**src/rtl/cpu_obi_addr_demux.sv**
```systemverilog
// cpu_obi_addr_demux: per-core OBI address demultiplexer.
// Decodes each request against an address rule table and routes it to one
// of NumSlaves private slaves (system bus, CPU private register block).
// Responses stay in order because a request to a new target waits until
// every outstanding response has drained.
// Optional feature macro: CPU_OBI_DEMUX_ERR_SLAVE_EN enables an internal
// error responder for unmapped addresses (target index NumSlaves).

package cei_mochila_pkg;

  typedef struct packed {
    logic [31:0] idx;
    logic [31:0] start_addr;
    logic [31:0] end_addr;
  } addr_map_rule_t;

  localparam int unsigned CPU_XBAR_NUM_RULES = 3;

  // Rule 0: private register block; rules 1 and 2: system bus windows
  localparam addr_map_rule_t [CPU_XBAR_NUM_RULES-1:0] CPU_XBAR_ADDR_RULES = {
    addr_map_rule_t'{idx: 32'd0, start_addr: 32'hF001_0000, end_addr: 32'hF100_0000},
    addr_map_rule_t'{idx: 32'd0, start_addr: 32'h4000_0000, end_addr: 32'h8000_0000},
    addr_map_rule_t'{idx: 32'd1, start_addr: 32'hF000_0000, end_addr: 32'hF001_0000}
  };

endpackage

module cpu_obi_addr_demux #(
  parameter int unsigned NumSlaves = 2,
  parameter int unsigned NumRules = 3,
  parameter cei_mochila_pkg::addr_map_rule_t [NumRules-1:0] AddrRules =
    cei_mochila_pkg::CPU_XBAR_ADDR_RULES,
  parameter int unsigned MaxOutstanding = 4
) (
  input  logic                      clk_i,
  input  logic                      rst_ni,
  input  logic                      m_req_i,
  output logic                      m_gnt_o,
  input  logic [31:0]               m_addr_i,
  input  logic                      m_we_i,
  input  logic [3:0]                m_be_i,
  input  logic [31:0]               m_wdata_i,
  output logic                      m_rvalid_o,
  output logic [31:0]               m_rdata_o,
  output logic                      m_err_o,
  output logic [NumSlaves-1:0]      s_req_o,
  input  logic [NumSlaves-1:0]      s_gnt_i,
  output logic [31:0]               s_addr_o,
  output logic                      s_we_o,
  output logic [3:0]                s_be_o,
  output logic [31:0]               s_wdata_o,
  input  logic [NumSlaves-1:0]      s_rvalid_i,
  input  logic [NumSlaves*32-1:0]   s_rdata_i,
  output logic                      busy_o
);

`ifdef CPU_OBI_DEMUX_ERR_SLAVE_EN
  localparam int unsigned NumTgt = NumSlaves + 1;
`else
  localparam int unsigned NumTgt = NumSlaves;
`endif
  localparam int unsigned SelW = (NumTgt > 1) ? $clog2(NumTgt) : 1;
  localparam int unsigned CntW = $clog2(MaxOutstanding + 1);

  logic            dec_hit;
  logic [SelW-1:0] dec_idx;
  logic [SelW-1:0] dec_tgt;
  logic            allowed;
  logic            hs;
  logic [CntW-1:0] cnt_q, cnt_d;
  logic [SelW-1:0] tgt_q;
  logic            busy_q;
  logic            rsp_valid;
  logic [31:0]     rsp_data;
`ifdef CPU_OBI_DEMUX_ERR_SLAVE_EN
  localparam logic [31:0] ErrData = 32'hBADA_CCE5;
  logic            err_rvalid_q;
  logic            rsp_err;
`endif

  // Request fields are broadcast; only s_req_o selects the slave
  assign s_addr_o  = m_addr_i;
  assign s_we_o    = m_we_i;
  assign s_be_o    = m_be_i;
  assign s_wdata_o = m_wdata_i;
  assign busy_o    = busy_q;

  // Address decode: first (lowest index) matching rule wins, end exclusive
  always_comb begin
    dec_hit = 1'b0;
    dec_idx = '0;
    for (int i = 0; i < NumRules; i++) begin
      if (!dec_hit && (m_addr_i >= AddrRules[i].start_addr) &&
          (m_addr_i < AddrRules[i].end_addr)) begin
        dec_hit = 1'b1;
        dec_idx = SelW'(AddrRules[i].idx);
      end
    end
`ifdef CPU_OBI_DEMUX_ERR_SLAVE_EN
    dec_tgt = dec_hit ? dec_idx : SelW'(NumSlaves);
`else
    dec_tgt = dec_hit ? dec_idx : '0;
`endif
  end

  // A request proceeds only with room left and no pending responses elsewhere
  assign allowed = (cnt_q < CntW'(MaxOutstanding)) &&
                   ((cnt_q == '0) || (dec_tgt == tgt_q));

  // Request routing and grant return
  always_comb begin
    s_req_o = '0;
    m_gnt_o = 1'b0;
    if (allowed) begin
      for (int k = 0; k < NumSlaves; k++) begin
        if (dec_tgt == SelW'(k)) begin
          s_req_o[k] = m_req_i;
          m_gnt_o    = s_gnt_i[k];
        end
      end
`ifdef CPU_OBI_DEMUX_ERR_SLAVE_EN
      if (dec_tgt == SelW'(NumSlaves)) begin
        m_gnt_o = m_req_i;
      end
`endif
    end
  end

  assign hs = m_req_i & m_gnt_o;

  // Response selection by current target; nothing is forwarded when idle
  always_comb begin
    rsp_valid = 1'b0;
    rsp_data  = '0;
`ifdef CPU_OBI_DEMUX_ERR_SLAVE_EN
    rsp_err   = 1'b0;
`endif
    if (cnt_q != '0) begin
      for (int k = 0; k < NumSlaves; k++) begin
        if (tgt_q == SelW'(k)) begin
          rsp_valid = s_rvalid_i[k];
          rsp_data  = s_rdata_i[k*32 +: 32];
        end
      end
`ifdef CPU_OBI_DEMUX_ERR_SLAVE_EN
      if (tgt_q == SelW'(NumSlaves)) begin
        rsp_valid = err_rvalid_q;
        rsp_data  = ErrData;
        rsp_err   = 1'b1;
      end
`endif
    end
    m_rvalid_o = rsp_valid;
    m_rdata_o  = rsp_valid ? rsp_data : '0;
`ifdef CPU_OBI_DEMUX_ERR_SLAVE_EN
    m_err_o    = rsp_valid & rsp_err;
`else
    m_err_o    = 1'b0;
`endif
  end

  // Outstanding count: +1 per handshake, -1 per response, both cancel
  always_comb begin
    cnt_d = cnt_q;
    case ({hs, m_rvalid_o})
      2'b10:   cnt_d = cnt_q + CntW'(1);
      2'b01:   cnt_d = cnt_q - CntW'(1);
      default: cnt_d = cnt_q;
    endcase
  end

  // State registers with synchronous active-low reset
  always_ff @(posedge clk_i) begin
    if (!rst_ni) begin
      cnt_q        <= '0;
      tgt_q        <= '0;
      busy_q       <= 1'b0;
`ifdef CPU_OBI_DEMUX_ERR_SLAVE_EN
      err_rvalid_q <= 1'b0;
`endif
    end else begin
      cnt_q  <= cnt_d;
      busy_q <= (cnt_d != '0);
      if (hs) begin
        tgt_q <= dec_tgt;
      end
`ifdef CPU_OBI_DEMUX_ERR_SLAVE_EN
      err_rvalid_q <= hs && (dec_tgt == SelW'(NumSlaves));
`endif
    end
  end

`ifndef SYNTHESIS
  // Flag slave responses that do not belong to an outstanding transaction
  always_ff @(posedge clk_i) begin
    if (rst_ni) begin
      for (int k = 0; k < NumSlaves; k++) begin
        if (s_rvalid_i[k]) begin
          assert ((cnt_q != '0) && (tgt_q == SelW'(k)))
            else $warning("cpu_obi_addr_demux: stray rvalid from slave %0d ignored", k);
        end
      end
    end
  end
`endif

endmodule
```
**config.mk**
```make
export PLATFORM = ihp-sg13g2
export DESIGN_NAME = cpu_obi_addr_demux
export DESIGN_NICKNAME = d
export VERILOG_FILES = /design/src/rtl/cpu_obi_addr_demux.sv
export SDC_FILE = /design/constraint.sdc
export NUM_CORES = 1
export LEC_CHECK = 0
export BUFFER_PORTS_ARGS = -buffer_cell sg13g2_buf_2
export CAP_MARGIN = 10
export CORE_MARGIN = 20
export CORE_UTILIZATION = 30
export CTS_CLUSTER_DIAMETER = 200
export DETAILED_ROUTE_END_ITERATION = 10
export GPL_TIMING_DRIVEN = 0
export PLACE_DENSITY = 0.82
export SYNTH_ARGS = -nofsm -noshare
export SYNTH_HDL_FRONTEND = slang
export SYNTH_SLANG_ARGS = --single-unit
```
**constraint.sdc**
```tcl
create_clock -name clk_i -period 1.8 [get_ports clk_i]
set_input_delay 0.36 -clock clk_i [delete_from_list [all_inputs] [get_ports clk_i]]
set_output_delay 0.36 -clock clk_i [all_outputs]
set_load 0.02 [all_outputs]
```
==> impl_metrics.yaml, run 1 <==
run_status:
  status: "finished clean"
worst_setup_path:
  reg2regPathDepth: 8
  crit_path_start_kind: "flip-flop"
  worst_setup_path_end_kind: "output pin"
  critPathArrivalTime_ps: 1320
  crit_fanout: 8
  worstPathRequired_ps: 1440
  critPathKind: "reg2out"
sta:
  timing.hold.ws_ps: 331.6
  relSlewSlack_pct: 92.98
  period_share_pct: 93.10
  setup_viol: 0
  hold_viol: 0
  rsz0062_at_grt: "no"
  slew_violations: 0
  fin_tns_setup_ps: 0
  max_freq_ghz: 0.5967
  period_needed_ps: 1676
  tightest_slew_ps: 176.0
  fanout_violations: 0
  skew_ps: 1.981
synth:
  synth-main-ff-cell: "dfrbpq_1"
  syn_avg_cell_area_um2: 9.498
  ys_types: 28
  ys.warnings.count: 1
  synthCells: 234
  yosys.area.top_type: "buf_1"
  synth_area_leaders: "buf_1 (26%), a21oi_1 (14%), nor2b_1 (13%), nor2_1 (13%), dfrbpq_1 (11%)"
  synth-seq-cells: 5
  synthDominantCellAreaShare_pct: 26.12
  syn_area_um2: 2223
  yosysSeqAreaShare_pct: 11.02
  synth_common_cells: "buf_1 (80), nor2_1 (40), a21oi_1 (34)"
  synth.most_common_cell: "buf_1"
drt:
  vias: 1914
  drt-pass1-iter-count: 4
  ant_nets: 0
  finalWirelength_um: 11580
  wl_per_cell_um: 26.01
  via_per_inst: 4.301
  drtIter0Drc: 65
  drc_errors: 0
floorplan:
  initial_core_util_pct: 31.28
  coreArea_um2: 7105
  rows: 22
  ios: 247
  floorplan.die_area_um2: 15890
  taps: 0
  die_w_um: 126.1
  fp.dieH_um: 126.1
final_layout:
  area_growth_pct: 85.96
  layout-drive-gt1-share_pct: 48.09
  nFillCells: 425
  antennaDiodeCount: 0
  fin_nets: 586
cts:
  cts_tree: "built"
  cts.clk_slew.worst_paths_ps: 30
  cts.sinks: 5
  cts_setup_buffers: 0
  cts-buffers-inserted: 3
  clock_path_buffers: 2
  cts_root_buffer: "buf_4"
  clk_latency_ps: 160
  cts_max_level: 1
grt:
  grt_max_degree: 9
  antenna_found_initial: 0
  grt_pass1_vias: 1997
  grt_use_total_pct: 9.338
  overflow: 0
  grt_pass1_wl_um: 15720
power_and_ir_drop:
  power_frac_seq_pct: 21.9
  p_sw_share_pct: 41.64
  p_per_area_nw_per_um2: 212.8
  p_sw_mw: 0.3663
  pwr-share-clk_pct: 10.8
  cellInternalPower_mw: 0.5132
  p_leak_nw: 216.1
  vdd_drop_max_uv: 2650
  power_frac_comb_pct: 67.2
hold_path:
  hold_path_class: "reg2reg"
  min_path_cells: 2
placement:
  io_buffer_count: 192
  place.gp.congestion: 0.6900
  dpl.hpwl_um: 10730
flow_run:
  maxCapViolCount: 0
==> registers in the layout, summed over array words and instances (netlist names) <==
signal,count
busy_o,1
cnt_q,3
tgt_q,1
==> final timing paths <==
kind / startpoint / slack, ps / end
worst max register to register: tgt_q / 590 / cnt_q[2]
worst min register to register: cnt_q[2] / 330 / cnt_q[2]
worst min-delay path: cnt_q[2] / 330 / cnt_q[2]
worst max-delay path: tgt_q / 120 / m_rdata_o[17]
==> layout make-up <==
type	instances	area, um^2	area share (%)
Timing Repair Buffer	203	1833	44.34
Buffer	83	627.8	15.19
Sequential cell	5	244.9	5.926
Tie cell	6	43.55	1.054
Multi-Input combinational cell	136	1283	31.04
Inverter	8	52.62	1.273
Clock buffer	3	43.55	1.054
Clock inverter	1	5.443	0.1317
==> layer usage <==
| metal | track usage, % | part of all wire [%] | wire length, um | up-vias |
|---|---|---|---|---|
| Metal5 | 0 | 0 | 0 | - |
| Metal4 | 0 | 1.7 | 202 | 0 |
| Metal3 | 16.31 | 51 | 5938 | 36 |
| Metal2 | 21.65 | 47 | 5434 | 784 |
| Metal1 | - | - | - | 1094 |
==> critical path: stages (launching register included) <==
cell	delay, ps
dfrbpq_1	170
buf_2	110
mux2_1	180
o21ai_1	50
buf_4	110
buf_2	120
buf_1	120
buf_2	130
nor2_1	50
buf_2	100
==> cells in the final DEF (no fill, tap or decap) <==
cell / instances
buf_2: 199
buf_1: 85
nor2_1: 40
a21oi_1: 34
nor2b_1: 33
inv_1: 6
dfrbpq_1: 5
tiehi: 5
mux2_1: 4
buf_4: 4
nor4_2: 4
o21ai_1: 3
nand2b_1: 3
nand2_1: 3
or2_1: 2
inv_2: 2
or2_2: 2
inv_4: 1
and4_1: 1
buf_8: 1
nand3b_1: 1
and3_1: 1
nand3_1: 1
mux2_2: 1
a221oi_1: 1
a22oi_1: 1
xor2_1: 1
tielo: 1
==> per-stage QoR <==
stage,power [mW],std cells,util (%),cell area [um^2],setup slack [ps]
5_1_grt,0.9292,445,58.17,4133,4.227
3_3_place_gp,0.7533,430,56.21,3993,284.1
6_report,0.8797,445,58.17,4133,124.1
3_5_place_dp,0.7763,441,57.33,4073,94.68
4_1_cts,0.8785,445,58.07,4126,1.801
2_1_floorplan,0.5118,238,-,2252,415.9
==> power groups by stage <==
stage | Combinational [mW] | Clock [mW] | Sequential, mW
after floorplan | 0.317 | 0 | 0.195
after global placement | 0.561 | 0 | 0.193
after detailed placement | 0.582 | 0 | 0.194
after CTS | 0.587 | 0.0983 | 0.193
after global routing | 0.629 | 0.105 | 0.195
final | 0.591 | 0.0954 | 0.193
==> cell families (layout without fill, tap and decap cells) <==
family	after synthesis	count (layout)	share of synthesized area (%)
AOI/OAI and AO/OA	39	39	16.24
buffers and inverters	91	298	30.61
and+or+nand+nor	91	91	36.65
xor gates and xnor gates	1	1	0.6531
DFF	5	5	11.02
muxes	5	5	4.163
other	2	6	0.6531
==> timing repair <==
item | 4_1_cts | 5_1_grt
resized for setup | 2 | 4
hold buffers | 0 | 0
endpoints found under the hold margin | 0 | 0
gates cloned | 0 | 0
endpoints found under the setup margin | 15 | 27
No activity file was read; power rests on OpenSTA's default activity.
==> run 2, diff against run 1 <==
CORE_UTILIZATION = 31   (was 30)
CTS_BUF_LIST = sg13g2_buf_4   (was unset)
PLACE_DENSITY = 0.84   (was 0.82)
==> run 2 against run 1 <==
- clock-buffer cell count is the same
- highest routed layer unchanged
- utilization grew 3.4 points
- register-to-register slack is essentially flat
- flip-flop and latch count is the same
- combinational power shrank 0.7%
- sequential share of layout area is essentially flat
- first-iteration DRC count shrank 9.2%
- routed wire length shrank 2.0%
- critical path depth is the same
==> impl_metrics.yaml, run 2 (same netlist as run 1, synthesis figures left out) <==
cts:
  cts_root_buffer: "buf_4"
  clock_path_buffers: 2
  cts-buffers-inserted: 3
  cts.clk_slew.worst_paths_ps: 30
  cts.sinks: 5
  cts_max_level: 1
  clk_latency_ps: 160
  cts_tree: "built"
placement:
  io_buffer_count: 192
  dpl-instance-area_um2: 4073
  dp.cells: 441
  dpl.hpwl_um: 10550
  place.gp.congestion: 0.6859
sta:
  setup_viol: 0
  fin_tns_setup_ps: 0
  timing.hold.ws_ps: 348.3
  period_needed_ps: 1656
  skew_ps: 2.185
  period_share_pct: 92.02
  max_freq_ghz: 0.6037
  fanout_violations: 0
  relSlewSlack_pct: 93.82
  hold_viol: 0
  rsz0062_at_grt: "no"
  tightest_slew_ps: 154.9
  slew_violations: 0
power_and_ir_drop:
  pwr-share-clk_pct: 10.7
  p_sw_mw: 0.3588
  p_sw_share_pct: 41.14
  cellInternalPower_mw: 0.5131
  power_frac_seq_pct: 22.0
  power.total_mw: 0.8721
  p_leak_nw: 190.3
  vdd_drop_max_uv: 1855
  p_per_area_nw_per_um2: 211.1
  power_frac_comb_pct: 67.3
worst_setup_path:
  critPathKind: "reg2out"
  cp_cell_sequence: "buf_2 > mux2_1 > o21ai_1 > buf_4 > buf_2 > buf_1 > buf_2 > nor2_1 > buf_2"
  cpPeakStageDelay_ps: 180
  critPathArrivalTime_ps: 1300
  crit_slowest_cell: "mux2_1"
  worstPathRequired_ps: 1440
  crit_path_start_kind: "flip-flop"
  crit_fanout: 8
  worst_setup_path_end_kind: "output pin"
  crit_top_cell: "buf_2"
floorplan:
  fp.dieH_um: 124.7
  initial_core_util_pct: 33.14
  die_w_um: 124.7
  rows: 21
  taps: 0
  floorplan.die_area_um2: 15540
  coreArea_um2: 6706
  ios: 247
final_layout:
  regMostFlops: "cnt_q"
  fin_nets: 586
  final_cell_mix: "buf_2 (198), buf_1 (86), nor2_1 (40)"
  final_common_cell: "buf_2"
  fin_area_um2: 4131
  antennaDiodeCount: 0
  layout-drive-gt1-share_pct: 47.87
  area_growth_pct: 85.88
  final_cells: 445
  largest_reg_flops: 3
drt:
  vias: 1897
  drtIter0Drc: 59
  ant_nets: 0
  wl_per_cell_um: 25.48
  via_per_inst: 4.263
  finalWirelength_um: 11340
  drt-pass1-iter-count: 4
  drc_errors: 0
grt:
  overflow: 0
  grt_use_total_pct: 9.289
  grt_pass1_vias: 2074
  antenna_found_initial: 0
  grt_pass1_wl_um: 15490
  grt_max_degree: 9
run_status:
  status: "finished clean"
hold_path:
  hold_path_class: "reg2reg"
flow_run:
  maxCapViolCount: 0
## run 2: cell types whose count changed in the layout (fill, tap and decap cells not counted)
cell / before / now
buf_1: 85 / 86
buf_2: 199 / 198
## run 2: critical path: cells and delay by family, from the launching register on
family	cells	cell delay, ps
muxes	1	180
DFF	1	170
buffers and inverters	6	680
and+or+nand+nor	1	60
AOI/OAI and AO/OA	1	50
## run 2: final timing paths
check	cells past startpoint	end	from	slack [ps]
worst max-delay path	9	m_rdata_o[20]	tgt_q	140
worst min-delay path	2	cnt_q[2]	cnt_q[2]	350
worst max register to register	8	cnt_q[2]	tgt_q	580
worst min register to register	2	cnt_q[2]	cnt_q[2]	350
## run 2: power groups by stage
| stage | Combinational [mW] | Sequential (mW) | Clock [mW] |
|---|---|---|---|
| finish | 0.587 | 0.191 | 0.0935 |
| global route | 0.631 | 0.193 | 0.103 |
| CTS | 0.584 | 0.192 | 0.0969 |
| detailed placement | 0.580 | 0.193 | 0 |
| global placement | 0.559 | 0.193 | 0 |
| floorplan | 0.317 | 0.195 | 0 |
## run 2: repair_timing
| item | in CTS | in global routing |
|---|---|---|
| setup buffers | 0 | 0 |
| hold buffers | 0 | 0 |
| endpoints found under the setup margin | 0 | 24 |
| gates resized for setup | 0 | 5 |
## run 2: area by class of cell
type / instances / area (um^2)
tie cells: 6 / 43.55
flip-flops and latches: 5 / 244.9
fillers: 401 / 2575
multi-input cells: 136 / 1283
plain buffers: 83 / 627.8
clock inverters: 1 / 5.443
repair buffers: 203 / 1831
clock buffers: 3 / 43.55
inverters: 8 / 52.62
## run 2: per-stage QoR
stage / util [%] / worst slack (ps)
after floorplan: - / 415.9
after global placement: 59.55 / 295.9
after detailed placement: 60.74 / 104.0
after CTS: 61.47 / 0.3459
after global routing: 61.61 / 16.18
final: 61.61 / 143.6
## run 2: routing by layer
layer | GRT usage (%) | vias to the layer above | wire length (um)
Metal5 | 0 | - | 0
Metal4 | 0 | 0 | 110
Metal1 | - | 1094 | -
Metal2 | 21.10 | 780 | 5436
Metal3 | 16.55 | 23 | 5792
==> run 3, diff against run 2 <==
CORE_UTILIZATION = 33   (was 31)
GPL_TIMING_DRIVEN = unset   (was 0)
PLACE_DENSITY = 0.89   (was 0.84)
SKIP_LAST_GASP = 1   (was unset)
clock period = 1.92 ns   (was 1.8 ns; I/O delays follow)
==> run 3 against run 2 <==
- flip-flop and latch count stayed put
- clock-buffer cell count stayed put
- global-route usage is 2.4 points lower
- critical path type unchanged
- largest cell class unchanged
==> impl_metrics.yaml, run 3 (same netlist as run 1, synthesis figures left out) <==
sta:
  fin_tns_setup_ps: 0
  fin_ws_ps: 207.5
  relSlewSlack_pct: 84.40
  max_freq_ghz: 0.5839
  tightest_slew_ps: 391.1
  timing.hold.ws_ps: 343.5
  rsz0062_at_grt: "no"
  slew_violations: 0
  period_needed_ps: 1713
  setup_viol: 0
  period_share_pct: 89.19
  fanout_violations: 0
  skew_ps: 0.3465
  hold_viol: 0
drt:
  vias: 1517
  drc_errors: 0
  wl_per_cell_um: 25.56
  drtIter0Drc: 48
  via_per_inst: 4.831
  ant_nets: 0
  drt-pass1-iter-count: 4
  finalWirelength_um: 8025
power_and_ir_drop:
  p_sw_mw: 0.2723
  vdd_drop_max_uv: 917.9
  pwr-share-clk_pct: 12.3
  cellInternalPower_mw: 0.4293
  power.total_mw: 0.7018
  power_frac_seq_pct: 25.9
  p_leak_nw: 229.1
  p_sw_share_pct: 38.79
  p_per_area_nw_per_um2: 228.7
  power_frac_comb_pct: 61.8
grt:
  grt_pass1_wl_um: 10990
  grt_max_degree: 9
  busiest_layer: "Metal2"
  grt_pass1_vias: 1553
  use_metal4_pct: 0.6189
  grt_use_total_pct: 6.842
  metal2_usage_pct: 15.86
  grt_use_metal3_pct: 11.46
  overflow: 0
  antenna_found_initial: 0
cts:
  cts-buffers-inserted: 3
  cts.sinks: 5
  cts_max_level: 1
  clock_path_buffers: 2
  clk_latency_ps: 160
  cts_resized: 0
  cts_root_buffer: "buf_4"
  cts.clk_slew.worst_paths_ps: 30
  postCtsHoldBufs: 0
  cts_tree: "built"
  cts_setup_buffers: 0
floorplan:
  coreArea_um2: 6477
  rows: 21
  fp.dieH_um: 122.1
  ios: 247
  floorplan.die_area_um2: 14900
  initial_core_util_pct: 34.31
  die_w_um: 122.1
  taps: 0
worst_setup_path:
  worstPathRequired_ps: 1540
  worst_setup_path_end_kind: "output pin"
  critPathArrivalTime_ps: 1330
  crit_path_start_kind: "flip-flop"
  r2r_start: "tgt_q"
  crit_fanout: 8
  critPathKind: "reg2out"
  r2r-end: "cnt_q[1]"
  r2r_setup_slack_ps: 500
  reg2regPathDepth: 7
placement:
  place.gp.congestion: 0.6074
  dpl_worst_slack_ps: 326.5
  dpl.hpwl_um: 7335
  dpl-instance-area_um2: 3019
  io_buffer_count: 139
hold_path:
  hold_path_class: "reg2reg"
  hold_start: "cnt_q[2]"
  min_path_cells: 2
  min_to: "cnt_q[2]"
final_layout:
  regMostFlops: "cnt_q"
  fin_nets: 455
  largest_reg_flops: 3
  final_cell_mix: "buf_2 (140), nor2_1 (40), a21oi_1 (34)"
  area_growth_pct: 38.04
  final_common_cell: "buf_2"
  layout-drive-gt1-share_pct: 49.04
  fin_area_um2: 3068
  nFillCells: 427
  antennaDiodeCount: 0
flow_run:
  maxCapViolCount: 0
run_status:
  status: "finished clean"
==> run 3: final cells by class <==
class	instances	area (um^2)	area share, %
clock buffers	3	43.55	1.419
clock inverters	1	5.443	0.1774
inverters	8	52.62	1.715
multi-input cells	136	1283	41.81
flip-flops and latches	5	244.9	7.983
tie cells	6	43.55	1.419
repair buffers	155	1395	45.48
==> run 3: worst max-delay path, cell delays in order (launching register included) <==
cell and delay (ps):
dfrbpq_1 210, buf_1 170, buf_1 170, buf_1 160
buf_1 170, nor2b_1 60, a21oi_1 90, nor2_1 50
buf_2 100
==> run 3: routing by layer <==
layer | up-vias | wire, um
Metal2 | 649 | 3877
Metal3 | 38 | 3983
Metal5 | - | 0
Metal1 | 830 | -
Metal4 | 0 | 165
==> run 3: how the worst max path moves through the flow <==
stage	startpoint	to	slack, ps	cells after the start
after detailed placement	s_rvalid_i[1]	m_rdata_o[11]	330	7
after global placement	s_rvalid_i[1]	m_rdata_o[0]	350	7
after floorplan	m_addr_i[30]	cnt_q[1]	510	7
final	tgt_q	m_rdata_o[27]	210	8
after global routing	tgt_q	m_rdata_o[27]	20	8
after CTS	tgt_q	m_rdata_o[27]	180	8
==> run 3: metrics by stage <==
step	instances	utilization, %
floorplan	238	-
global placement	310	46.61
detailed placement	310	46.61
CTS	314	47.37
global route	314	47.37
finish	314	47.37
==> run 3: power groups by stage <==
stage	clock network [mW]	logic (mW)	registers, mW
global route	0.0936	0.471	0.184
global placement	0	0.424	0.182
detailed placement	0	0.435	0.184
floorplan	0	0.297	0.182
finish	0.0862	0.434	0.182
CTS	0.0873	0.437	0.182
